The PDK used here is IHP SG13G2 with a modified .lib file: the timing, capacitance and power values were changed, while the .lef, .gds and wire RC files are unchanged. All results below are for the modified .lib, and differ from what the original PDK gives.

$ cat src/rtl/cpu15_pkg.sv
// Shared types and constants for the 15-bit CPU fetch path.
package cpu15_pkg;

    localparam int ADDR_W  = 8;
    localparam int INSTR_W = 15;
    localparam int OPC_W   = 4;

    localparam logic [OPC_W-1:0]  HLT_OPC  = 4'b1111;
    localparam logic [ADDR_W-1:0] RESET_PC = 8'h00;

    typedef enum logic [2:0] {
        IDLE,
        FETCH,
        WAIT,
        ISSUE,
        HALT,
        BREAK
    } state_t;

    function automatic logic [OPC_W-1:0] get_opc(input logic [INSTR_W-1:0] instr);
        return instr[INSTR_W-1 -: OPC_W];
    endfunction

endpackage

$ cat src/rtl/fetch_ctrl.sv
// Instruction-fetch sequencer: owns P_COUNT, hides the ROM read latency, issues words over valid/ack.
// Optional breakpoint support is compiled in with FETCH_BREAKPOINT_EN.
module fetch_ctrl
    import cpu15_pkg::*;
(
    input  logic               CLK_FT,
    input  logic               RESET_N,
    input  logic               RUN,
    input  logic [INSTR_W-1:0] PROM_OUT,
    output logic [ADDR_W-1:0]  P_COUNT,
    output logic [INSTR_W-1:0] INSTR,
    output logic               INSTR_VALID,
    input  logic               INSTR_ACK,
    input  logic               JMP_EN,
    input  logic [ADDR_W-1:0]  JMP_ADDR,
`ifdef FETCH_BREAKPOINT_EN
    input  logic [ADDR_W-1:0]  BP_ADDR,
    input  logic               BP_ARM,
    input  logic               CONTINUE,
    output logic               BP_HIT,
`endif
    output logic               HALTED
);

    state_t            state;
    logic [ADDR_W-1:0] pc_step;

    // Address taken by a retired non-hlt instruction: jump target or sequential successor.
    always_comb begin
        pc_step = JMP_EN ? JMP_ADDR : P_COUNT + ADDR_W'(1);
    end

`ifdef FETCH_BREAKPOINT_EN
    logic bp_now;
    logic bp_step;

    always_comb begin
        bp_now  = BP_ARM && (P_COUNT == BP_ADDR);
        bp_step = BP_ARM && (pc_step == BP_ADDR);
    end
`endif

    always_ff @(posedge CLK_FT or negedge RESET_N) begin
        if (!RESET_N) begin
            state       <= IDLE;
            P_COUNT     <= RESET_PC;
            INSTR       <= '0;
            INSTR_VALID <= 1'b0;
            HALTED      <= 1'b0;
`ifdef FETCH_BREAKPOINT_EN
            BP_HIT      <= 1'b0;
`endif
        end else begin
            unique case (state)
                IDLE: begin
                    if (RUN) begin
`ifdef FETCH_BREAKPOINT_EN
                        state  <= bp_now ? BREAK : FETCH;
                        BP_HIT <= bp_now;
`else
                        state  <= FETCH;
`endif
                    end
                end
                // ROM registers P_COUNT on this edge; data arrives during WAIT.
                FETCH: state <= WAIT;
                WAIT: begin
                    INSTR       <= PROM_OUT;
                    INSTR_VALID <= 1'b1;
                    state       <= ISSUE;
                end
                ISSUE: begin
                    if (INSTR_ACK) begin
                        INSTR_VALID <= 1'b0;
                        if (get_opc(INSTR) == HLT_OPC) begin
                            HALTED <= 1'b1;
                            state  <= HALT;
                        end else begin
                            P_COUNT <= pc_step;
                            if (RUN) begin
`ifdef FETCH_BREAKPOINT_EN
                                state  <= bp_step ? BREAK : FETCH;
                                BP_HIT <= bp_step;
`else
                                state  <= FETCH;
`endif
                            end else begin
                                state <= IDLE;
                            end
                        end
                    end
                end
                HALT: state <= HALT;
`ifdef FETCH_BREAKPOINT_EN
                // CONTINUE resumes straight into FETCH so the same breakpoint does not re-trigger.
                BREAK: begin
                    if (!RUN) begin
                        state  <= IDLE;
                        BP_HIT <= 1'b0;
                    end else if (CONTINUE) begin
                        state  <= FETCH;
                        BP_HIT <= 1'b0;
                    end
                end
`endif
                default: state <= IDLE;
            endcase
        end
    end

endmodule

$ cat config.mk
export PLATFORM = ihp-sg13g2
export DESIGN_NAME = fetch_ctrl
export DESIGN_NICKNAME = d
export VERILOG_FILES = /design/src/rtl/cpu15_pkg.sv /design/src/rtl/fetch_ctrl.sv
export SDC_FILE = /design/constraint.sdc
export NUM_CORES = 1
export LEC_CHECK = 0
export BUFFER_PORTS_ARGS = -buffer_cell sg13g2_buf_4
export CORE_MARGIN = 22
export CORE_UTILIZATION = 45
export CTS_CLUSTER_SIZE = 4
export DETAILED_ROUTE_END_ITERATION = 10
export LIB_FILES = /design/modified/sg13g2_stdcell_typ_1p20V_25C.lib
export PLACE_DENSITY = 0.77
export SLEW_MARGIN = 20
export SYNTH_ARGS = -nofsm -noshare
export SYNTH_HDL_FRONTEND = slang
export SYNTH_SLANG_ARGS = --single-unit
$ cat constraint.sdc
create_clock -name CLK_FT -period 1.1 [get_ports CLK_FT]
set_clock_uncertainty 0.15 [all_clocks]
set_input_delay 0.22 -clock CLK_FT [delete_from_list [all_inputs] [get_ports CLK_FT]]
set_output_delay 0.22 -clock CLK_FT [all_outputs]
set_load 0.02 [all_outputs]
$ cat ihp-sg13g2_excerpts/config.mk
# From ihp-sg13g2/config.mk (excerpt)
# A value set with ?= is a default, which the design's own settings replace.
export DONT_USE_CELLS += \
sg13g2_lgcp_1 \
sg13g2_sighold \
sg13g2_slgcp_1 \
sg13g2_dfrbp_2
export IO_PLACER_V ?= Metal2
export IO_PLACER_H ?= Metal3
export MIN_ROUTING_LAYER    ?= Metal2
export MAX_ROUTING_LAYER    ?= Metal5
$ cat ihp-sg13g2_excerpts/tech.lef
# From ihp-sg13g2/lef/sg13g2_tech.lef (excerpt)
LAYER Metal1
  TYPE ROUTING ;
  DIRECTION HORIZONTAL ;
  PITCH 0.42 ;
  WIDTH 0.16 ;
END Metal1
LAYER Metal2
  TYPE ROUTING ;
  DIRECTION VERTICAL ;
  PITCH 0.48 ;
  WIDTH 0.20 ;
END Metal2
LAYER Metal3
  TYPE ROUTING ;
  DIRECTION HORIZONTAL ;
  PITCH 0.42 ;
  WIDTH 0.20 ;
END Metal3
LAYER Metal4
  TYPE ROUTING ;
  DIRECTION VERTICAL ;
  PITCH 0.48 ;
  WIDTH 0.20 ;
END Metal4
LAYER Metal5
  TYPE ROUTING ;
  DIRECTION HORIZONTAL ;
  PITCH 0.42 ;
  WIDTH 0.20 ;
END Metal5
# From ihp-sg13g2/lef/sg13g2_stdcell.lef (excerpt)
SITE CoreSite
  CLASS CORE ;
  SIZE 0.48 BY 3.78 ;
END CoreSite
$ cat ihp-sg13g2_excerpts/setRC.tcl
# From ihp-sg13g2/setRC.tcl (excerpt)
# Resistance in kohm and capacitance in pF, per um of wire. Final timing uses extracted values instead.
set_layer_rc -layer Metal2 -resistance 2.53519E-03 -capacitance 1.69121E-04
set_layer_rc -layer Metal3 -resistance 1.54329E-03 -capacitance 1.82832E-04
set_layer_rc -layer Metal4 -resistance 6.31424E-04 -capacitance 1.66454E-04
set_layer_rc -layer Metal5 -resistance 6.84051E-04 -capacitance 8.57431E-05
set_wire_rc -signal -resistance 2.07259E-03 -capacitance 1.73072E-04
set_wire_rc -clock -resistance 2.48603E-03 -capacitance 1.44812E-04
$ cat ihp-sg13g2_excerpts/modified/cells.lib
/* modified .lib: these are not the original PDK's values */
/* An excerpt, not the whole library; the values are the modified ones that the flow read. Cells:
   for some kinds of gate, the type with the most instances after synthesis of run 1. Some cells of
   the worst setup path after layout of run 1 are included. Delay tables are given for some arcs of
   that path, cut to the rows and columns near its slews and loads. Of an arc's conditions, only
   those that set its delay on the path are kept. Further tables are examples, with their first few
   index points only. Other cells, attributes and tables are omitted. */
/* /design/modified/sg13g2_stdcell_typ_1p20V_25C.lib (modified) */
library (sg13g2_stdcell_typ_1p20V_25C) {
  delay_model : table_lookup;
  capacitive_load_unit (1,pf);
  leakage_power_unit : "1pW";
  time_unit : "1ns";
  voltage_unit : "1V";
  input_threshold_pct_fall : 50;
  input_threshold_pct_rise : 50;
  nom_voltage : 1.2;
  output_threshold_pct_fall : 50;
  output_threshold_pct_rise : 50;
  slew_lower_threshold_pct_fall : 20;
  slew_lower_threshold_pct_rise : 20;
  slew_upper_threshold_pct_fall : 80;
  slew_upper_threshold_pct_rise : 80;
  power_lut_template (POWER_7x7ds1) {
    variable_1 : input_transition_time;
    variable_2 : total_output_net_capacitance;
  }
  lu_table_template (TIMING_DELAY_7x7ds1) {
    variable_1 : input_net_transition;
    variable_2 : total_output_net_capacitance;
  }
  power_lut_template (passive_POWER_7x1ds1) {
    variable_1 : input_transition_time;
  }
  cell (sg13g2_a21oi_1) {
    area : 9.072;
    cell_leakage_power : 168.281;
    pin (Y) {
      direction : "output";
      function : "!((A1*A2)+B1)";
    }
    pin (A1) {
      direction : "input";
      capacitance : 0.00247141;
      rise_capacitance : 0.00244845;
      fall_capacitance : 0.00249437;
    }
    pin (A2) {
      direction : "input";
      capacitance : 0.00250058;
      rise_capacitance : 0.00253857;
      fall_capacitance : 0.00246259;
    }
    pin (B1) {
      direction : "input";
      capacitance : 0.0023602;
      rise_capacitance : 0.00241802;
      fall_capacitance : 0.00230239;
    }
  }
  cell (sg13g2_a22oi_1) {
    area : 10.8486;
    pin (Y) {
      direction : "output";
      function : "!((A1*A2)+(B1*B2))";
      timing () {
        related_pin : "B2";
        timing_sense : negative_unate;
        timing_type : combinational;
        when : "(A1 * !A2)";
        cell_fall (TIMING_DELAY_7x7ds1) {
          index_1 ("0.0186, 0.0966, 0.174");
          index_2 ("0.001, 0.0234");
          values ( \
            "0.038063, 0.141359", \
            "0.0658353, 0.187461", \
            "0.0815967, 0.22718" \
          );
        }
      }
    }
    pin (A1) {
      direction : "input";
      capacitance : 0.00254496;
      rise_capacitance : 0.00252607;
      fall_capacitance : 0.00256385;
    }
    pin (A2) {
      direction : "input";
      capacitance : 0.00253847;
      rise_capacitance : 0.00258059;
      fall_capacitance : 0.00249635;
    }
    pin (B1) {
      direction : "input";
      capacitance : 0.00249105;
      rise_capacitance : 0.00260354;
      fall_capacitance : 0.00237857;
    }
    pin (B2) {
      direction : "input";
      capacitance : 0.00247262;
      rise_capacitance : 0.00252461;
      fall_capacitance : 0.00242064;
    }
  }
  cell (sg13g2_and4_1) {
    area : 14.5152;
    cell_leakage_power : 244.573;
    pin (X) {
      direction : "output";
      function : "(A*B*C*D)";
    }
    pin (A) {
      direction : "input";
      capacitance : 0.00255935;
      rise_capacitance : 0.00254491;
      fall_capacitance : 0.00257379;
    }
    pin (B) {
      direction : "input";
      capacitance : 0.00269545;
      rise_capacitance : 0.00273268;
      fall_capacitance : 0.00265821;
    }
    pin (C) {
      direction : "input";
      capacitance : 0.00269049;
      rise_capacitance : 0.00273777;
      fall_capacitance : 0.0026432;
    }
    pin (D) {
      direction : "input";
      capacitance : 0.00269908;
      rise_capacitance : 0.00275656;
      fall_capacitance : 0.00264159;
    }
  }
  cell (sg13g2_and4_2) {
    area : 16.3296;
    pin (X) {
      direction : "output";
      function : "(A*B*C*D)";
      timing () {
        related_pin : "B";
        timing_sense : positive_unate;
        timing_type : combinational;
        cell_fall (TIMING_DELAY_7x7ds1) {
          index_1 ("0.0186, 0.0966");
          index_2 ("0.001, 0.0468");
          values ( \
            "0.0787621, 0.143146", \
            "0.118063, 0.18322" \
          );
        }
      }
    }
    pin (A) {
      direction : "input";
      capacitance : 0.00256356;
      rise_capacitance : 0.00255415;
      fall_capacitance : 0.00257299;
    }
    pin (B) {
      direction : "input";
      capacitance : 0.00269199;
      rise_capacitance : 0.00273426;
      fall_capacitance : 0.00264973;
    }
    pin (C) {
      direction : "input";
      capacitance : 0.00268962;
      rise_capacitance : 0.00274189;
      fall_capacitance : 0.00263735;
    }
    pin (D) {
      direction : "input";
      capacitance : 0.00269687;
      rise_capacitance : 0.0027593;
      fall_capacitance : 0.00263443;
    }
  }
  cell (sg13g2_buf_2) {
    area : 9.072;
    pin (X) {
      direction : "output";
      function : "A";
      timing () {
        related_pin : "A";
        timing_sense : positive_unate;
        timing_type : combinational;
        cell_fall (TIMING_DELAY_7x7ds1) {
          index_1 ("0.0186, 0.0966, 0.174, 0.3294");
          index_2 ("0.001, 0.0468");
          values ( \
            "0.0744782, 0.149533", \
            "0.118741, 0.195382", \
            "0.147842, 0.226807", \
            "0.188897, 0.273667" \
          );
        }
      }
    }
    pin (A) {
      direction : "input";
      capacitance : 0.00222637;
      rise_capacitance : 0.00226355;
      fall_capacitance : 0.00218919;
    }
  }
  cell (sg13g2_buf_8) {
    area : 23.5872;
    cell_leakage_power : 1669.38;
    pin (X) {
      direction : "output";
      function : "A";
    }
    pin (A) {
      direction : "input";
      capacitance : 0.00728091;
      rise_capacitance : 0.00740252;
      fall_capacitance : 0.00715931;
    }
  }
  cell (sg13g2_dfrbpq_1) {
    area : 48.9888;
    cell_leakage_power : 602.409;
    pin (Q) {
      direction : "output";
      function : "IQ";
    }
    pin (CLK) {
      direction : "input";
      capacitance : 0.0034621;
      rise_capacitance : 0.00371169;
      fall_capacitance : 0.00317091;
      internal_power () {
        rise_power (passive_POWER_7x1ds1) {
          index_1 ("0.0186, 0.0966, 0.174");
          values ( \
            "0.0148027, 0.0142851, 0.0143204" \
          );
        }
      }
    }
    pin (D) {
      direction : "input";
      capacitance : 0.00177452;
      rise_capacitance : 0.00176191;
      fall_capacitance : 0.00178715;
    }
    pin (RESET_B) {
      direction : "input";
      capacitance : 0.00635832;
      rise_capacitance : 0.00637074;
      fall_capacitance : 0.00634798;
    }
    ff (IQ,IQN) {
      clear : "RESET_B'";
      clocked_on : "CLK";
      next_state : "D";
    }
  }
  cell (sg13g2_dfrbpq_2) {
    area : 50.8032;
    pin (Q) {
      direction : "output";
      function : "IQ";
      timing () {
        related_pin : "CLK";
        timing_sense : non_unate;
        timing_type : rising_edge;
        cell_rise (TIMING_DELAY_7x7ds1) {
          index_1 ("0.0186, 0.0966");
          index_2 ("0.001, 0.0468");
          values ( \
            "0.144032, 0.205751", \
            "0.176324, 0.238035" \
          );
        }
      }
    }
    pin (CLK) {
      direction : "input";
      capacitance : 0.00347382;
      rise_capacitance : 0.00372384;
      fall_capacitance : 0.00318214;
    }
    pin (D) {
      direction : "input";
      capacitance : 0.0017791;
      rise_capacitance : 0.00176666;
      fall_capacitance : 0.00179155;
    }
    pin (RESET_B) {
      direction : "input";
      capacitance : 0.0064134;
      rise_capacitance : 0.00642635;
      fall_capacitance : 0.00640261;
    }
    ff (IQ,IQN) {
      clear : "RESET_B'";
      clocked_on : "CLK";
      next_state : "D";
    }
  }
  cell (sg13g2_inv_1) {
    area : 5.4432;
    cell_leakage_power : 151.838;
    pin (Y) {
      direction : "output";
      function : "!(A)";
      timing () {
        related_pin : "A";
        timing_sense : negative_unate;
        timing_type : combinational;
        cell_rise (TIMING_DELAY_7x7ds1) {
          index_1 ("0.0186, 0.0966, 0.174");
          index_2 ("0.001, 0.0234, 0.039");
          values ( \
            "0.0172743, 0.0713134, 0.107635", \
            "0.0334601, 0.106998, 0.144767", \
            "0.0415458, 0.135265, 0.177439" \
          );
        }
      }
    }
    pin (A) {
      direction : "input";
      capacitance : 0.00301082;
      rise_capacitance : 0.00306516;
      fall_capacitance : 0.0029565;
    }
  }
  cell (sg13g2_mux2_1) {
    area : 18.144;
    cell_leakage_power : 436.02;
    pin (X) {
      direction : "output";
      function : "(!S*A0)+(S*A1)";
      timing () {
        related_pin : "A0";
        timing_sense : positive_unate;
        timing_type : combinational;
        cell_rise (TIMING_DELAY_7x7ds1) {
          index_1 ("0.0186, 0.0966, 0.174");
          index_2 ("0.001, 0.0234, 0.039");
          values ( \
            "0.0800954, 0.151691, 0.196694", \
            "0.1161, 0.188033, 0.233133", \
            "0.1406, 0.213439, 0.258684" \
          );
        }
      }
      internal_power () {
        related_pin : "S";
        rise_power (POWER_7x7ds1) {
          index_1 ("0.0186, 0.0966, 0.174");
          index_2 ("0.001, 0.0234");
          values ( \
            "0.0146136, 0.0152264", \
            "0.0144665, 0.0150482", \
            "0.0144163, 0.014884" \
          );
        }
      }
    }
    pin (A0) {
      direction : "input";
      capacitance : 0.00230786;
      rise_capacitance : 0.0023431;
      fall_capacitance : 0.00227261;
    }
    pin (A1) {
      direction : "input";
      capacitance : 0.00239423;
      rise_capacitance : 0.00242933;
      fall_capacitance : 0.00235913;
    }
    pin (S) {
      direction : "input";
      capacitance : 0.00419176;
      rise_capacitance : 0.00423017;
      fall_capacitance : 0.00415334;
    }
  }
  cell (sg13g2_nand3_1) {
    area : 9.072;
    cell_leakage_power : 163.907;
    pin (Y) {
      direction : "output";
      function : "!(A*B*C)";
    }
    pin (A) {
      direction : "input";
      capacitance : 0.00236141;
      rise_capacitance : 0.00239091;
      fall_capacitance : 0.00233192;
    }
    pin (B) {
      direction : "input";
      capacitance : 0.00246778;
      rise_capacitance : 0.00255423;
      fall_capacitance : 0.00238134;
    }
    pin (C) {
      direction : "input";
      capacitance : 0.00244292;
      rise_capacitance : 0.00254221;
      fall_capacitance : 0.00234363;
    }
  }
  cell (sg13g2_nand4_1) {
    area : 10.8864;
    pin (Y) {
      direction : "output";
      function : "!(A*B*C*D)";
      timing () {
        related_pin : "C";
        timing_sense : negative_unate;
        timing_type : combinational;
        cell_fall (TIMING_DELAY_7x7ds1) {
          index_1 ("0.0186, 0.0966");
          index_2 ("0.001, 0.0234, 0.039");
          values ( \
            "0.099779, 0.323964, 0.478322", \
            "0.132098, 0.361749, 0.516633" \
          );
        }
      }
    }
    pin (A) {
      direction : "input";
      capacitance : 0.00235424;
      rise_capacitance : 0.00238003;
      fall_capacitance : 0.00232846;
    }
    pin (B) {
      direction : "input";
      capacitance : 0.00246848;
      rise_capacitance : 0.00254772;
      fall_capacitance : 0.00238923;
    }
    pin (C) {
      direction : "input";
      capacitance : 0.00248384;
      rise_capacitance : 0.0025735;
      fall_capacitance : 0.00239417;
    }
    pin (D) {
      direction : "input";
      capacitance : 0.00245946;
      rise_capacitance : 0.00255944;
      fall_capacitance : 0.00235948;
    }
  }
  cell (sg13g2_nor2_1) {
    area : 7.2576;
    cell_leakage_power : 140.141;
    pin (Y) {
      direction : "output";
      function : "!(A+B)";
      timing () {
        related_pin : "A";
        timing_sense : negative_unate;
        timing_type : combinational;
        cell_rise (TIMING_DELAY_7x7ds1) {
          index_1 ("0.0186, 0.0966");
          index_2 ("0.001, 0.0234, 0.039");
          values ( \
            "0.029783, 0.122771, 0.186514", \
            "0.0465835, 0.144868, 0.208826" \
          );
        }
      }
    }
    pin (A) {
      direction : "input";
      capacitance : 0.00276702;
      rise_capacitance : 0.00274108;
      fall_capacitance : 0.00279295;
    }
    pin (B) {
      direction : "input";
      capacitance : 0.00265634;
      rise_capacitance : 0.00272342;
      fall_capacitance : 0.00258926;
    }
  }
  cell (sg13g2_o21ai_1) {
    area : 9.072;
    cell_leakage_power : 174.763;
    pin (Y) {
      direction : "output";
      function : "!((A1+A2)*B1)";
      timing () {
        related_pin : "B1";
        timing_sense : negative_unate;
        timing_type : combinational;
        when : "(!A1 * A2)";
        cell_rise (TIMING_DELAY_7x7ds1) {
          index_1 ("0.0186, 0.0966");
          index_2 ("0.001, 0.0234");
          values ( \
            "0.0235902, 0.0934767", \
            "0.0449928, 0.13253" \
          );
        }
      }
      internal_power () {
        related_pin : "B1";
        rise_power (POWER_7x7ds1) {
          index_1 ("0.0186, 0.0966, 0.174");
          index_2 ("0.001, 0.0234, 0.039");
          values ( \
            "0.00207137, 0.00269951, 0.00269018", \
            "0.00188378, 0.00241082, 0.00245849", \
            "0.00206514, 0.0022339, 0.00240067" \
          );
        }
      }
    }
    pin (A1) {
      direction : "input";
      capacitance : 0.00276467;
      rise_capacitance : 0.00284063;
      fall_capacitance : 0.00268871;
    }
    pin (A2) {
      direction : "input";
      capacitance : 0.00273929;
      rise_capacitance : 0.00289258;
      fall_capacitance : 0.002586;
    }
    pin (B1) {
      direction : "input";
      capacitance : 0.0026319;
      rise_capacitance : 0.00270569;
      fall_capacitance : 0.0025581;
    }
  }
  cell (sg13g2_or4_1) {
    area : 14.5152;
    cell_leakage_power : 183.681;
    pin (X) {
      direction : "output";
      function : "(A+B+C+D)";
      timing () {
        related_pin : "A";
        timing_sense : positive_unate;
        timing_type : combinational;
        cell_rise (TIMING_DELAY_7x7ds1) {
          index_1 ("0.0186, 0.0966");
          index_2 ("0.001, 0.0234, 0.039");
          values ( \
            "0.047285, 0.0960337, 0.126963", \
            "0.077441, 0.126083, 0.157023" \
          );
        }
      }
    }
    pin (A) {
      direction : "input";
      capacitance : 0.00235494;
      rise_capacitance : 0.00236693;
      fall_capacitance : 0.00234296;
    }
    pin (B) {
      direction : "input";
      capacitance : 0.00227241;
      rise_capacitance : 0.00230435;
      fall_capacitance : 0.00224047;
    }
    pin (C) {
      direction : "input";
      capacitance : 0.00224259;
      rise_capacitance : 0.00228899;
      fall_capacitance : 0.00219621;
    }
    pin (D) {
      direction : "input";
      capacitance : 0.00216788;
      rise_capacitance : 0.00226278;
      fall_capacitance : 0.00207299;
    }
  }
}
The following results are with the modified .lib, not the original.
# Use of the excerpt's cells after synthesis of run 1
synth_cells_by_type:
  columns: ["lib_cell", "n", "total_area_um2"]
  rows:
  - ["dfrbpq_1", 28, 1371.7]
  - ["mux2_1", 14, 254.0]
  - ["o21ai_1", 13, 117.9]
  - ["a21oi_1", 8, 72.6]
  - ["nand3_1", 6, 54.4]
  - ["inv_1", 5, 27.2]
  - ["nand4_1", 4, 43.5]
  - ["nor2_1", 4, 29.0]
  - ["a22oi_1", 3, 32.5]
  - ["buf_8", 2, 47.2]
  - ["and4_1", 2, 29.0]
  - ["or4_1", 2, 29.0]
  - ["buf_2", 1, 9.1]
  - ["other types (12)", 22, 230.4]
  - ["total", 114, 2347.7]

# Slew, load and delay along the final worst setup path of run 1
# Loads are pin plus wire capacitance. Wire resistance can move a delay away from a plain table lookup.
layout_launch:
  path_type: "reg2reg"
  launch_clock_arrival_ns: 0.2483
layout_arcs:
  columns: ["lib_cell", "pins", "edges", "wire_delay_in_ns", "input_transition_ns", "fanout", "load_pF", "cell_delay_ns"]
  rows:
  - ["dfrbpq_2", "CLK -> Q", "rise -> rise", 0.0000, 0.0711, 2, 0.0061, 0.1726]
  - ["nand4_1", "C -> Y", "rise -> fall", 0.0000, 0.0242, 2, 0.0078, 0.1700]
  - ["buf_2", "A -> X", "fall -> fall", 0.0001, 0.1494, 2, 0.0057, 0.1466]
  - ["and4_2", "B -> X", "fall -> fall", 0.0000, 0.0332, 6, 0.0240, 0.1182]
  - ["buf_2", "A -> X", "fall -> fall", 0.0006, 0.0522, 2, 0.0085, 0.1060]
  - ["o21ai_1", "B1 -> Y", "fall -> rise", 0.0001, 0.0328, 1, 0.0055, 0.0422]
  - ["a22oi_1", "B2 -> Y", "rise -> fall", 0.0000, 0.0920, 1, 0.0048, 0.0846]
layout_capture:
  t_arrival_ns: 1.0896
  required_time_ns: 1.0965
  slack_ns: 0.0070

The following results are with the modified .lib, not the original.
==> report_table.html, run 1 <==
<table>
<tr><th>Metric</th><th>Value</th></tr>
<tr><th colspan="2">Outcome</th></tr>
<tr><td>Run status</td><td>completed</td></tr>
<tr><th colspan="2">STA</th></tr>
<tr><td>Share of the clock period used by the worst path after layout</td><td>0.9937</td></tr>
<tr><td>WHS</td><td>0.02009 ns</td></tr>
<tr><td>Final setup violation count</td><td>0</td></tr>
<tr><td>Worst-margin pin slew</td><td>0.1784 ns</td></tr>
<tr><td>Period minus WS final</td><td>1.093 ns</td></tr>
<tr><td>Worst relative slew slack</td><td>0.9289</td></tr>
<tr><td>Max-fanout violation count</td><td>0</td></tr>
<tr><td>Pins Over Slew Limit</td><td>0</td></tr>
<tr><td>Number of failing hold endpoints at the final stage</td><td>0</td></tr>
<tr><td>Maximum clock rate</td><td>914.9 MHz</td></tr>
<tr><td>Setup repair after global routing missed its margin</td><td>yes</td></tr>
<tr><th colspan="2">Clock network</th></tr>
<tr><td>Clock sinks</td><td>28</td></tr>
<tr><td>Clock tree root driver cell</td><td>buf_4</td></tr>
<tr><td>Clock Latency Late Sink</td><td>0.25 ns</td></tr>
<tr><td>Inserted Clock Buffers</td><td>5</td></tr>
<tr><td>Maximum level of the CTS H-tree</td><td>2</td></tr>
<tr><td>Clock tree from TritonCTS</td><td>built</td></tr>
<tr><td>Bufs on Longest Clock Path</td><td>2</td></tr>
<tr><td>CTS clock-pin slew for the worst setup and hold paths</td><td>0.07 ns</td></tr>
<tr><th colspan="2">Floorplan</th></tr>
<tr><td>Height of the chip</td><td>116.2 um</td></tr>
<tr><td>Core area</td><td>4899 um2</td></tr>
<tr><td>Row count</td><td>18</td></tr>
<tr><td>Width of the die</td><td>116.2 um</td></tr>
<tr><td>Number of placed I/O pins</td><td>53</td></tr>
<tr><td>Initial Utilization</td><td>0.4793</td></tr>
<tr><td>Number of tap cells inserted</td><td>0</td></tr>
<tr><td>Full die area</td><td>13,510 um2</td></tr>
<tr><th colspan="2">Finish</th></tr>
<tr><td>Layout cell share with drive strength beyond 1</td><td>0.4112</td></tr>
<tr><td># nets final</td><td>225</td></tr>
<tr><td>Antenna cell count</td><td>0</td></tr>
<tr><td>Syn-to-layout area delta</td><td>45.05%</td></tr>
<tr><td>Final core area utilization</td><td>0.6952</td></tr>
<tr><td>Final instance count without filler cells</td><td>197</td></tr>
<tr><th colspan="2">Global route</th></tr>
<tr><td>Largest net degree at the start of global routing</td><td>9</td></tr>
<tr><td>Residual overflow from global routing</td><td>0</td></tr>
<tr><td>Initial antenna violation count</td><td>0</td></tr>
<tr><td>Wire length of the first global-routing pass</td><td>7.747 mm</td></tr>
<tr><td>Global routing usage summed across all routing layers</td><td>0.05311</td></tr>
<tr><td>Number of global-route vias before repair</td><td>1,154</td></tr>
<tr><th colspan="2">Drt</th></tr>
<tr><td>Metal3 routed WL</td><td>2.309 mm</td></tr>
<tr><td>Number of routed nets with antenna violations</td><td>0</td></tr>
<tr><td>Average via count per standard cell</td><td>5.579</td></tr>
<tr><td>Metal4 wire length</td><td>107 um</td></tr>
<tr><td>DRT iter0 DRCs</td><td>74</td></tr>
<tr><td>Detailed-route wire length per cell</td><td>26.08 um</td></tr>
<tr><td>DRC violation count after routing</td><td>0</td></tr>
<tr><td>Uppermost routed layer</td><td>Metal4</td></tr>
<tr><td>Metal2 Wirelength</td><td>2.720 mm</td></tr>
<tr><td>Number of detailed-routing iterations run before antenna repair</td><td>4</td></tr>
<tr><td>Total via count after detailed routing</td><td>1,099</td></tr>
<tr><td>Routed WL</td><td>5.137 mm</td></tr>
<tr><th colspan="2">Critical path</th></tr>
<tr><td>Critical path data required time</td><td>1.10 ns</td></tr>
<tr><td>Worst setup path startpoint</td><td>INSTR[11]</td></tr>
<tr><td>Kind of end point of the critical path</td><td>flip-flop</td></tr>
<tr><td>Ordered list of cells on the worst path</td><td>nand4_1 -&gt; buf_2 -&gt; and4_2 -&gt; buf_2 -&gt; o21ai_1 -&gt; a22oi_1</td></tr>
<tr><td>Reg2Reg Capture Point</td><td>P_COUNT[1]</td></tr>
<tr><td>Critical path launch point type</td><td>flip-flop</td></tr>
<tr><td>Worst reg-to-reg setup slack</td><td>0.007 ns</td></tr>
<tr><td>Startpoint of the lowest-slack register-to-register path</td><td>INSTR[11]</td></tr>
<tr><td>Data arrival at the endpoint of the critical path</td><td>1.09 ns</td></tr>
<tr><td>Slowest library cell on the worst path</td><td>dfrbpq_2</td></tr>
<tr><td>Critical path's largest stage delay</td><td>0.17 ns</td></tr>
<tr><td>Worst Path Max Fanout</td><td>6</td></tr>
<tr><td>Type of the worst setup path</td><td>flip-flop to flip-flop</td></tr>
<tr><td>Number of cells traversed by the worst register-to-register path</td><td>6</td></tr>
<tr><td>Top cell by count, worst path</td><td>buf_2</td></tr>
<tr><th colspan="2">Synthesis</th></tr>
<tr><td>Portion of the post-synthesis area used by sequential elements</td><td>0.5843</td></tr>
<tr><td>Warning count from the yosys run</td><td>1</td></tr>
<tr><td>Cell with the most instances after synthesis</td><td>dfrbpq_1</td></tr>
<tr><td>Synthesized netlist cell count</td><td>114</td></tr>
<tr><td>Most frequent cells after synthesis</td><td>dfrbpq_1 (28), mux2_1 (14), o21ai_1 (13)</td></tr>
<tr><td>Summed instance area of the synthesized netlist</td><td>2348 um2</td></tr>
<tr><td>Cell type contributing the most total cell area after synthesis</td><td>dfrbpq_1</td></tr>
<tr><td>Ys flop type</td><td>dfrbpq_1</td></tr>
<tr><td>Flip-flop and latch count after synthesis</td><td>28</td></tr>
<tr><td>Syn Nets</td><td>142</td></tr>
<tr><td>Fraction of post-synthesis cell area in the top cell type by area</td><td>0.5843</td></tr>
<tr><td>Yosys cell types</td><td>25</td></tr>
<tr><td>Syn_area_per_cell</td><td>20.60 um2</td></tr>
<tr><td>Most area-consuming cells after synthesis</td><td>dfrbpq_1 (58%), mux2_1 (11%), o21ai_1 (5.0%)</td></tr>
<tr><th colspan="2">Worst hold path</th></tr>
<tr><td>Startpoint of the worst hold path</td><td>PROM_OUT[7]</td></tr>
<tr><td>Hold crit path type</td><td>input port to flip-flop</td></tr>
<tr><td>Hold endpoint</td><td>INSTR[7]</td></tr>
<tr><td>Depth of the worst hold-timing path</td><td>2</td></tr>
<tr><th colspan="2">Pwr</th></tr>
<tr><td>Worst vdd ir</td><td>15.14 mV</td></tr>
<tr><td>Power Density</td><td>1779 nW/um2</td></tr>
<tr><td>Final Power</td><td>6.059 mW</td></tr>
<tr><td>Standby leakage power</td><td>218.7 nW</td></tr>
<tr><th colspan="2">Placed design</th></tr>
<tr><td>Placed insts</td><td>182</td></tr>
<tr><td>Number of input and output port buffers inserted</td><td>52</td></tr>
<tr><td>Half-perimeter wire length of the detailed placement result</td><td>4.084 mm</td></tr>
<tr><td>Routability congestion estimate</td><td>0.5667</td></tr>
<tr><th colspan="2">Flow run</th></tr>
<tr><td>Count of max-cap constraint violations</td><td>0</td></tr>
</table>
-- sequential cells by signal (all words and copies together) (netlist names) --
signal and flops:
HALTED 1, INSTR 15, INSTR_VALID 1, P_COUNT 8
state 3
-- final cells by class --
type	instances	area, um2
inverter	5	27.22
multi-input combinational	75	880.0
timing repair buffer	82	1034
sequential	28	1377
fill	233	1493
clock buffer	7	87.09
-- cells by family (layout without fill, tap and decap cells) --
logic type	count (synthesis)	count (layout)	synth area share
AND/OR/NAND/NOR	33	33	0.1368
flip-flops	28	28	0.5843
AO/OA/AOI/OAI	27	27	0.1112
multiplexers	15	15	0.1167
buffers and inverters	11	94	0.05101
-- worst max path at each step --
| stage | endpoint | slack [ns] |
|---|---|---|
| after floorplan | P_COUNT[6] | 0.007 |
| after global placement | P_COUNT[6] | -0.0005 |
| after detailed placement | P_COUNT[6] | -0.03 |
| after CTS | P_COUNT[7] | 0.001 |
| after global routing | P_COUNT[7] | -0.07 |
| final | P_COUNT[1] | 0.007 |
-- what timing repair did --
action / in CTS / in global routing
hold buffers: 0 / 1
gates resized for setup: 3 / 14
endpoints found under the hold margin: 0 / 1
setup buffers: 1 / 7
setup endpoints to repair: 5 / 18
pin swaps: 1 / 9
-- critical path: cells and delay by family (launching register included) --
kind / cells / cell delay (ns)
buffers and inverters: 2 / 0.26
and+or+nand+nor: 2 / 0.29
AOI/OAI and AO/OA: 2 / 0.12
DFF: 1 / 0.17
-- placed cells by master (no fill, tap or decap), types with 2 or more instances in the layout --
cell type,n
inv_1,5
buf_4,54
a22oi_1,3
dfrbpq_1,25
nand3_1,6
a21oi_1,4
nor3_1,2
mux2_1,14
buf_2,14
nand2b_1,3
o21ai_1,13
or4_1,2
dfrbpq_2,3
buf_1,17
a21o_1,3
a21oi_2,4
nand4_1,4
and2_1,2
nand2_1,4
buf_8,3
nor2_1,4
-- metrics by stage --
step	instance area (um2)	TNS [ns]	worst slack [ns]
global route	3406	-0.3307	-0.07417
floorplan	2351	0	0.007072
CTS	3291	0	0.001314
global placement	3184	-0.0004755	-0.0004755
finish	3406	0	0.006959
detailed placement	3184	-0.07432	-0.02870
-- where the power goes --
group	internal [mW]	switching, mW
registers	2.73	0.187
logic	1.78	0.779
clock network	0.344	0.235
-- layer usage --
layer / vias up / track usage
Metal2: 473 / 0.1292
Metal1: 596 / -
Metal5: - / 0
Metal4: 0 / 0
Metal3: 30 / 0.08821
Note: power is estimated with default switching activity, not from simulation.
==> run 2: changes to the inputs <==
- ABC_AREA: unset -> 1
- CTS_BUF_LIST: unset -> sg13g2_buf_8 sg13g2_buf_16
The following results are with the modified .lib, not the original.
==> run 2 against run 1 <==
Wire length increased by 5.0%. Maximum frequency increased by 6.2%. Final cell count up 7.6%. Worst hold slack better by 0.050 ns. Clock-buffer cell count decreased by 2. Total power up 0.10%. Sequential cell count stayed put. Core utilization decreased by 6.0 points. Synthesized area is 3.8% higher. Synthesized cell count grew 31%. Worst setup slack improved by 0.064 ns. Register-to-register slack improved by 0.06 ns.
==> report_table.html, run 2 <==
<table>
<tr><th>Metric</th><th>Value</th></tr>
<tr><th colspan="2">Outcome</th></tr>
<tr><td>Run status</td><td>completed</td></tr>
<tr><th colspan="2">Synthesis</th></tr>
<tr><td>Syn Nets</td><td>177</td></tr>
<tr><td>Cell type contributing the most total cell area after synthesis</td><td>dfrbpq_1</td></tr>
<tr><td>Mux share of post-synthesis cell area</td><td>0.08191</td></tr>
<tr><td>Syn_area_per_cell</td><td>16.35 um2</td></tr>
<tr><td>Warning count from the yosys run</td><td>1</td></tr>
<tr><td>Most area-consuming cells after synthesis</td><td>dfrbpq_1 (56%), nor2_1 (8.6%), mux2_1 (8.2%)</td></tr>
<tr><td>Yosys cell types</td><td>19</td></tr>
<tr><td>Simple logic cell fraction of the synthesized area</td><td>0.1914</td></tr>
<tr><td>Summed instance area of the synthesized netlist</td><td>2437 um2</td></tr>
<tr><td>Compound-gate portion of the synthesized area</td><td>0.07964</td></tr>
<tr><td>Cell with the most instances after synthesis</td><td>nor2_1</td></tr>
<tr><td>Portion of the post-synthesis area used by sequential elements</td><td>0.5629</td></tr>
<tr><td>Flip-flop and latch count after synthesis</td><td>28</td></tr>
<tr><td>Synthesized netlist cell count</td><td>149</td></tr>
<tr><td>Xor and xnor area share after synthesis</td><td>0</td></tr>
<tr><td>Ys flop type</td><td>dfrbpq_1</td></tr>
<tr><td>Most frequent cells after synthesis</td><td>nor2_1 (29), dfrbpq_1 (28), inv_1 (26)</td></tr>
<tr><td>Combinational family with the most area after synthesis</td><td>simple AND/OR/NAND/NOR gates</td></tr>
<tr><td>Fraction of post-synthesis cell area in the top cell type by area</td><td>0.5629</td></tr>
<tr><th colspan="2">STA</th></tr>
<tr><td>PnR worst setup slack</td><td>0.07080 ns</td></tr>
<tr><td>Worst relative slew slack</td><td>0.8787</td></tr>
<tr><td>Period minus WS final</td><td>1.029 ns</td></tr>
<tr><td>Max-fanout violation count</td><td>0</td></tr>
<tr><td>Share of the clock period used by the worst path after layout</td><td>0.9356</td></tr>
<tr><td>Final setup violation count</td><td>0</td></tr>
<tr><td>Worst-margin pin slew</td><td>0.3041 ns</td></tr>
<tr><td>Post-Route Setup TNS</td><td>0 ns</td></tr>
<tr><td>Maximum clock rate</td><td>971.6 MHz</td></tr>
<tr><td>Number of failing hold endpoints at the final stage</td><td>0</td></tr>
<tr><td>Pins Over Slew Limit</td><td>0</td></tr>
<tr><th colspan="2">Clock network</th></tr>
<tr><td>Clock tree root driver cell</td><td>buf_8</td></tr>
<tr><td>Inserted Clock Buffers</td><td>5</td></tr>
<tr><td>Maximum level of the CTS H-tree</td><td>2</td></tr>
<tr><td>Clock tree from TritonCTS</td><td>built</td></tr>
<tr><td>Bufs on Longest Clock Path</td><td>2</td></tr>
<tr><td>Clock Latency Late Sink</td><td>0.18 ns</td></tr>
<tr><td>Clock sinks</td><td>28</td></tr>
<tr><td>CTS clock-pin slew for the worst setup and hold paths</td><td>0.04 ns</td></tr>
<tr><th colspan="2">Floorplan</th></tr>
<tr><td>Number of tap cells inserted</td><td>0</td></tr>
<tr><td>Core area</td><td>5274 um2</td></tr>
<tr><td>Full die area</td><td>13,830 um2</td></tr>
<tr><td>Initial Utilization</td><td>0.4620</td></tr>
<tr><td>Number of placed I/O pins</td><td>53</td></tr>
<tr><td>Row count</td><td>19</td></tr>
<tr><td>Width of the die</td><td>117.6 um</td></tr>
<tr><td>Height of the chip</td><td>117.6 um</td></tr>
<tr><th colspan="2">Placed design</th></tr>
<tr><td>Half-perimeter wire length of the detailed placement result</td><td>4.537 mm</td></tr>
<tr><td>Post-Place Setup Slack</td><td>0.007829 ns</td></tr>
<tr><td>Routability congestion estimate</td><td>0.5464</td></tr>
<tr><td>Number of input and output port buffers inserted</td><td>52</td></tr>
<tr><th colspan="2">Critical path</th></tr>
<tr><td>Worst Path Max Fanout</td><td>8</td></tr>
<tr><td>Type of the worst setup path</td><td>flip-flop to flip-flop</td></tr>
<tr><td>Top cell by count, worst path</td><td>nor2_1</td></tr>
<tr><td>Critical path's largest stage delay</td><td>0.18 ns</td></tr>
<tr><td>Kind of end point of the critical path</td><td>flip-flop</td></tr>
<tr><td>Data arrival at the endpoint of the critical path</td><td>0.96 ns</td></tr>
<tr><td>Slowest library cell on the worst path</td><td>dfrbpq_2</td></tr>
<tr><td>Number of cells traversed by the worst register-to-register path</td><td>9</td></tr>
<tr><td>Ordered list of cells on the worst path</td><td>inv_2 -&gt; nor2_2 -&gt; nand3_1 -&gt; nor2_2 -&gt; inv_2 -&gt; buf_2 -&gt; nor2_1 -&gt; nor2_1 -&gt; nor2_1</td></tr>
<tr><td>Critical path data required time</td><td>1.03 ns</td></tr>
<tr><td>Critical path launch point type</td><td>flip-flop</td></tr>
<tr><th colspan="2">Finish</th></tr>
<tr><td>Layout cell share with drive strength beyond 1</td><td>0.3208</td></tr>
<tr><td>Area of the multi-input gates</td><td>860.0 um2</td></tr>
<tr><td>Fill cells</td><td>294</td></tr>
<tr><td># nets final</td><td>242</td></tr>
<tr><td>Antenna cell count</td><td>0</td></tr>
<tr><td>Final core area utilization</td><td>0.6350</td></tr>
<tr><td>Syn-to-layout area delta</td><td>37.45%</td></tr>
<tr><td>Number of flip-flops in the largest register</td><td>15</td></tr>
<tr><td>Most frequent cells in the layout</td><td>buf_4 (53), nor2_1 (29), dfrbpq_1 (27), inv_1 (26), mux2_1 (11)</td></tr>
<tr><td>Most common library cell in the layout ignoring fill and taps</td><td>buf_4</td></tr>
<tr><td>Largest registers ranked by flip-flop count</td><td>INSTR x15, P_COUNT x8, state x3</td></tr>
<tr><td>Top reg by flops</td><td>INSTR</td></tr>
<tr><td>Sequential Area</td><td>1374 um2</td></tr>
<tr><th colspan="2">Drt</th></tr>
<tr><td>Total via count after detailed routing</td><td>1,175</td></tr>
<tr><td>DRT iter0 DRCs</td><td>77</td></tr>
<tr><td>DRC violation count after routing</td><td>0</td></tr>
<tr><td>Average via count per standard cell</td><td>5.542</td></tr>
<tr><td>Detailed-route wire length per cell</td><td>25.44 um</td></tr>
<tr><td>Number of detailed-routing iterations run before antenna repair</td><td>4</td></tr>
<tr><td>Number of routed nets with antenna violations</td><td>0</td></tr>
<tr><td>Routed WL</td><td>5.393 mm</td></tr>
<tr><th colspan="2">Global route</th></tr>
<tr><td>Routing usage on Metal3</td><td>0.08450</td></tr>
<tr><td>Global routing usage summed across all routing layers</td><td>0.05544</td></tr>
<tr><td>Initial antenna violation count</td><td>0</td></tr>
<tr><td>Number of global-route vias before repair</td><td>1,212</td></tr>
<tr><td>Residual overflow from global routing</td><td>0</td></tr>
<tr><td>Wire length of the first global-routing pass</td><td>8.251 mm</td></tr>
<tr><td>Routing layer with the top usage in global route</td><td>Metal2</td></tr>
<tr><td>Fraction of Metal4 tracks used by global routing</td><td>0</td></tr>
<tr><td>Largest net degree at the start of global routing</td><td>9</td></tr>
<tr><td>Metal2 track utilization from global routing</td><td>0.1450</td></tr>
<tr><th colspan="2">Worst hold path</th></tr>
<tr><td>Depth of the worst hold-timing path</td><td>3</td></tr>
<tr><td>Hold crit path type</td><td>input port to flip-flop</td></tr>
<tr><th colspan="2">Pwr</th></tr>
<tr><td>Standby leakage power</td><td>250.4 nW</td></tr>
<tr><td>Power Density</td><td>1811 nW/um2</td></tr>
<tr><td>Worst vdd ir</td><td>23.01 mV</td></tr>
<tr><th colspan="2">Flow run</th></tr>
<tr><td>Count of max-cap constraint violations</td><td>0</td></tr>
</table>
==> run 2: what timing repair did <==
action	CTS	global route
hold buffers	0	0
setup buffers	0	1
gates resized for setup	0	4
setup endpoints to repair	0	7
==> run 2: cell families (layout without fill, tap and decap cells) <==
logic type,after synthesis,in the layout
buf+inv,32,95
mux,11,11
flops,28,28
simple gates,58,58
compound gates,20,20
==> run 2: where the power goes <==
part / total [mW] / switching, mW / internal, mW
logic: 2.24 / 0.792 / 1.45
registers: 2.96 / 0.205 / 2.75
clock network: 0.862 / 0.251 / 0.611
==> run 2: metal layers <==
| layer | vias up | share of wire | wire (um) |
|---|---|---|---|
| Metal3 | 37 | 0.44 | 2353 |
| Metal1 | 619 | - | - |
| Metal2 | 519 | 0.53 | 2858 |
| Metal5 | - | 0 | 0 |
| Metal4 | 0 | 0.034 | 181 |
==> run 2: path summary, 6_finish.rpt <==
path / start / end / slack, ns
min in group asynchronous: RESET_N / INSTR[7] / 0.11
max in group asynchronous: RESET_N / INSTR[13] / 0.32
min: PROM_OUT[12] / INSTR[12] / 0.07
max: state[1] / P_COUNT[6] / 0.07
max reg2reg: state[1] / P_COUNT[6] / 0.07
min reg2reg: HALTED / HALTED / 0.10
==> run 2: area by class of cell <==
cell class | instances | area share
Multi-Input combinational cell | 89 | 0.2568
Timing Repair Buffer | 62 | 0.2514
Sequential cell | 28 | 0.4101
Clock buffer | 5 | 0.03521
Inverter | 28 | 0.04659
==> run 2: stage by stage <==
step	hold slack (ns)	area [um2]	instances	power, mW
global placement	0.09026	3213	206	5.137
CTS	0.06247	3331	211	6.072
finish	0.06961	3349	212	6.065
floorplan	0.1220	2437	149	4.056
global route	0.06338	3349	212	6.301
detailed placement	0.09141	3213	206	5.211
==> run 2: worst max-delay path: cells and delay by family, from the launching register on <==
family / cells / cell delay, ns
flops: 1 / 0.18
buf+inv: 3 / 0.20
simple gates: 6 / 0.40
==> run 3: changes to the inputs <==
- BUFFER_PORTS_ARGS: -buffer_cell sg13g2_buf_4 -> unset
- CORE_UTILIZATION: 45 -> 30
- DONT_BUFFER_PORTS: unset -> 1
- PLACE_DENSITY: 0.77 -> unset
The following results are with the modified .lib, not the original.
==> run 3 against run 2 <==
The flow now finishes with violations (negative hold slack). Clock-buffer cell count unchanged. Clock power is essentially flat. Register-to-register slack better by 0.02 ns. Critical path type unchanged. Largest cell class unchanged.
==> report_table.html, run 3 (synthesis gave the netlist of run 2 again) <==
<table>
<tr><th>Metric</th><th>Value</th></tr>
<tr><th colspan="2">Pwr</th></tr>
<tr><td>Standby leakage power</td><td>555.7 nW</td></tr>
<tr><td>Flop pwr share</td><td>0.603</td></tr>
<tr><td>Internal Power</td><td>4.104 mW</td></tr>
<tr><td>Logic pwr share</td><td>0.233</td></tr>
<tr><td>Worst vdd ir</td><td>19.19 mV</td></tr>
<tr><td>Share of power burned in the clock network</td><td>0.164</td></tr>
<tr><td>Net Switching</td><td>1.151 mW</td></tr>
<tr><td>Switching share of total power</td><td>0.2191</td></tr>
<tr><td>Power Density</td><td>1934 nW/um2</td></tr>
<tr><th colspan="2">STA</th></tr>
<tr><td>Max-fanout violation count</td><td>0</td></tr>
<tr><td>Worst-margin pin slew</td><td>0.1531 ns</td></tr>
<tr><td>WHS</td><td>-0.02212 ns</td></tr>
<tr><td>Pins Over Slew Limit</td><td>0</td></tr>
<tr><td>Final setup violation count</td><td>0</td></tr>
<tr><td>Number of failing hold endpoints at the final stage</td><td>28</td></tr>
<tr><td>Post-Route Setup TNS</td><td>0 ns</td></tr>
<tr><td>Period minus WS final</td><td>1.010 ns</td></tr>
<tr><td>Maximum clock rate</td><td>990.4 MHz</td></tr>
<tr><td>Worst relative slew slack</td><td>0.9389</td></tr>
<tr><td>Share of the clock period used by the worst path after layout</td><td>0.9179</td></tr>
<tr><th colspan="2">Floorplan</th></tr>
<tr><td>Row count</td><td>23</td></tr>
<tr><td>Height of the chip</td><td>134.1 um</td></tr>
<tr><td>Full die area</td><td>17,990 um2</td></tr>
<tr><td>Number of placed I/O pins</td><td>53</td></tr>
<tr><td>Initial Utilization</td><td>0.3123</td></tr>
<tr><td>Core area</td><td>7804 um2</td></tr>
<tr><td>Width of the die</td><td>134.1 um</td></tr>
<tr><td>Number of tap cells inserted</td><td>0</td></tr>
<tr><th colspan="2">Global route</th></tr>
<tr><td>Initial antenna violation count</td><td>0</td></tr>
<tr><td>Number of global-route vias before repair</td><td>975</td></tr>
<tr><td>Global routing usage summed across all routing layers</td><td>0.03697</td></tr>
<tr><td>Wire length of the first global-routing pass</td><td>6.904 mm</td></tr>
<tr><td>Residual overflow from global routing</td><td>0</td></tr>
<tr><td>Largest net degree at the start of global routing</td><td>29</td></tr>
<tr><th colspan="2">Drt</th></tr>
<tr><td>Metal3 routed WL</td><td>2.443 mm</td></tr>
<tr><td>Detailed-route wire length per cell</td><td>28.34 um</td></tr>
<tr><td>DRC violation count after routing</td><td>0</td></tr>
<tr><td>DRT iter0 DRCs</td><td>33</td></tr>
<tr><td>Average via count per standard cell</td><td>5.606</td></tr>
<tr><td>Routed WL</td><td>4.817 mm</td></tr>
<tr><td>Number of detailed-routing iterations run before antenna repair</td><td>4</td></tr>
<tr><td>Uppermost routed layer</td><td>Metal3</td></tr>
<tr><td>Number of routed nets with antenna violations</td><td>0</td></tr>
<tr><td>Metal4 wire length</td><td>0 um</td></tr>
<tr><td>Metal2 Wirelength</td><td>2.373 mm</td></tr>
<tr><td>Total via count after detailed routing</td><td>953</td></tr>
<tr><th colspan="2">Placed design</th></tr>
<tr><td>Half-perimeter wire length of the detailed placement result</td><td>3.791 mm</td></tr>
<tr><td>Routability congestion estimate</td><td>0.5325</td></tr>
<tr><td>DP Area</td><td>2484 um2</td></tr>
<tr><td>Number of input and output port buffers inserted</td><td>0</td></tr>
<tr><th colspan="2">Finish</th></tr>
<tr><td>Most common library cell in the layout ignoring fill and taps</td><td>nor2_1</td></tr>
<tr><td>Top reg by flops</td><td>INSTR</td></tr>
<tr><td>Final non-filler cell area</td><td>2718 um2</td></tr>
<tr><td>Most frequent cells in the layout</td><td>nor2_1 (29), dfrbpq_1 (26), inv_1 (26), buf_1 (12), mux2_1 (11)</td></tr>
<tr><td>Syn-to-layout area delta</td><td>11.54%</td></tr>
<tr><td># nets final</td><td>200</td></tr>
<tr><td>Antenna cell count</td><td>0</td></tr>
<tr><td>Layout cell share with drive strength beyond 1</td><td>0.1059</td></tr>
<tr><td>Largest registers ranked by flip-flop count</td><td>INSTR x15, P_COUNT x8, state x3</td></tr>
<tr><td>Number of flip-flops in the largest register</td><td>15</td></tr>
<tr><th colspan="2">Outcome</th></tr>
<tr><td>Failing checks</td><td>negative hold slack</td></tr>
<tr><td>Run status</td><td>finished, violations left</td></tr>
<tr><th colspan="2">Critical path</th></tr>
<tr><td>Kind of end point of the critical path</td><td>flip-flop</td></tr>
<tr><td>Ordered list of cells on the worst path</td><td>inv_2 -&gt; nor2_2 -&gt; nand3_1 -&gt; nor2_2 -&gt; buf_2 -&gt; a21oi_2 -&gt; inv_1 -&gt; o21ai_1 -&gt; inv_1</td></tr>
<tr><td>Kind of cell adding the most delay to the critical path</td><td>simple AND/OR/NAND/NOR gates</td></tr>
<tr><td>Worst Path Max Fanout</td><td>4</td></tr>
<tr><td>Critical path launch point type</td><td>flip-flop</td></tr>
<tr><td>Critical path data required time</td><td>1.03 ns</td></tr>
<tr><td>Count of buffering cells on the critical path with inverters included</td><td>4</td></tr>
<tr><td>Type of the worst setup path</td><td>flip-flop to flip-flop</td></tr>
<tr><td>Data arrival at the endpoint of the critical path</td><td>0.94 ns</td></tr>
<tr><td>Critical path's largest stage delay</td><td>0.17 ns</td></tr>
<tr><td>Slowest library cell on the worst path</td><td>dfrbpq_2</td></tr>
<tr><th colspan="2">Clock network</th></tr>
<tr><td>Clock tree root driver cell</td><td>buf_8</td></tr>
<tr><td>Clock Latency Late Sink</td><td>0.17 ns</td></tr>
<tr><td>CTS clock-pin slew for the worst setup and hold paths</td><td>0.04 ns</td></tr>
<tr><td>Bufs on Longest Clock Path</td><td>2</td></tr>
<tr><td>Clock tree from TritonCTS</td><td>built</td></tr>
<tr><td>Clock sinks</td><td>28</td></tr>
<tr><td>Inserted Clock Buffers</td><td>5</td></tr>
<tr><td>Quantity of hold-fixing buffers added after cts</td><td>4</td></tr>
<tr><td>Maximum level of the CTS H-tree</td><td>2</td></tr>
<tr><th colspan="2">Worst hold path</th></tr>
<tr><td>Hold crit path type</td><td>input port to async pin</td></tr>
<tr><th colspan="2">Flow run</th></tr>
<tr><td>Count of max-cap constraint violations</td><td>0</td></tr>
</table>
-- run 3: cell types whose count changed in the layout (fill, tap and decap cells not counted), sizes merged --
cell / previous run / this run
buf: 67 / 21
dlygate4sd3: 0 / 4
-- run 3: stage by stage --
stage | util | hold slack, ns | setup slack, ns | instances | power (mW)
2_1_floorplan | - | 0.1220 | 0.1735 | 149 | 4.056
3_3_place_gp | 0.3183 | 0.1076 | 0.06044 | 158 | 4.340
3_5_place_dp | 0.3183 | 0.1122 | 0.05587 | 158 | 4.361
4_1_cts | 0.3418 | -0.01666 | 0.04214 | 167 | 5.231
5_1_grt | 0.3483 | -0.02639 | -0.009283 | 170 | 5.482
6_report | 0.3483 | -0.02212 | 0.09028 | 170 | 5.255
-- run 3: timing repair --
action                                  CTS  global route
endpoints found under the setup margin    0            14
gates resized for setup                   0             7
setup buffers                             0             3
hold endpoints to repair                 32            28
-- run 3: worst paths after layout --
path / start / end / slack, ns / depth (start not counted)
max in group asynchronous: RESET_N / P_COUNT[3] / 0.80 / 0
worst min-delay path: RESET_N / INSTR[9] / -0.02 / 0
min in group CLK_FT: PROM_OUT[0] / INSTR[0] / 0.02 / 1
worst max-delay path: state[1] / P_COUNT[1] / 0.09 / 9
worst min register to register: P_COUNT[2] / P_COUNT[2] / 0.13 / 2
worst max register to register: state[1] / P_COUNT[1] / 0.09 / 9
-- run 3: power by group through the flow --
| stage | clock [mW] | sequential, mW | combinational, mW |
|---|---|---|---|
| final | 0.860 | 3.17 | 1.22 |
| after global routing | 0.914 | 3.23 | 1.34 |
| after CTS | 0.877 | 3.19 | 1.16 |
| after detailed placement | 0 | 3.21 | 1.15 |
| after global placement | 0 | 3.21 | 1.13 |
| after floorplan | 0 | 3.17 | 0.882 |
-- run 3: layout make-up --
cell class	instances	area [um2]
fillers	513	5086
clock buffers	5	117.9
repair buffers	20	188.7
inverters	28	159.7
flip-flops and latches	28	1375
multi-input cells	89	876.4
-- run 3: routing by layer --
layer / track usage / vias to the layer above
Metal5: 0 / -
Metal4: 0 / 0
Metal2: 0.08378 / 415
Metal3: 0.06603 / 0
Metal1: - / 538
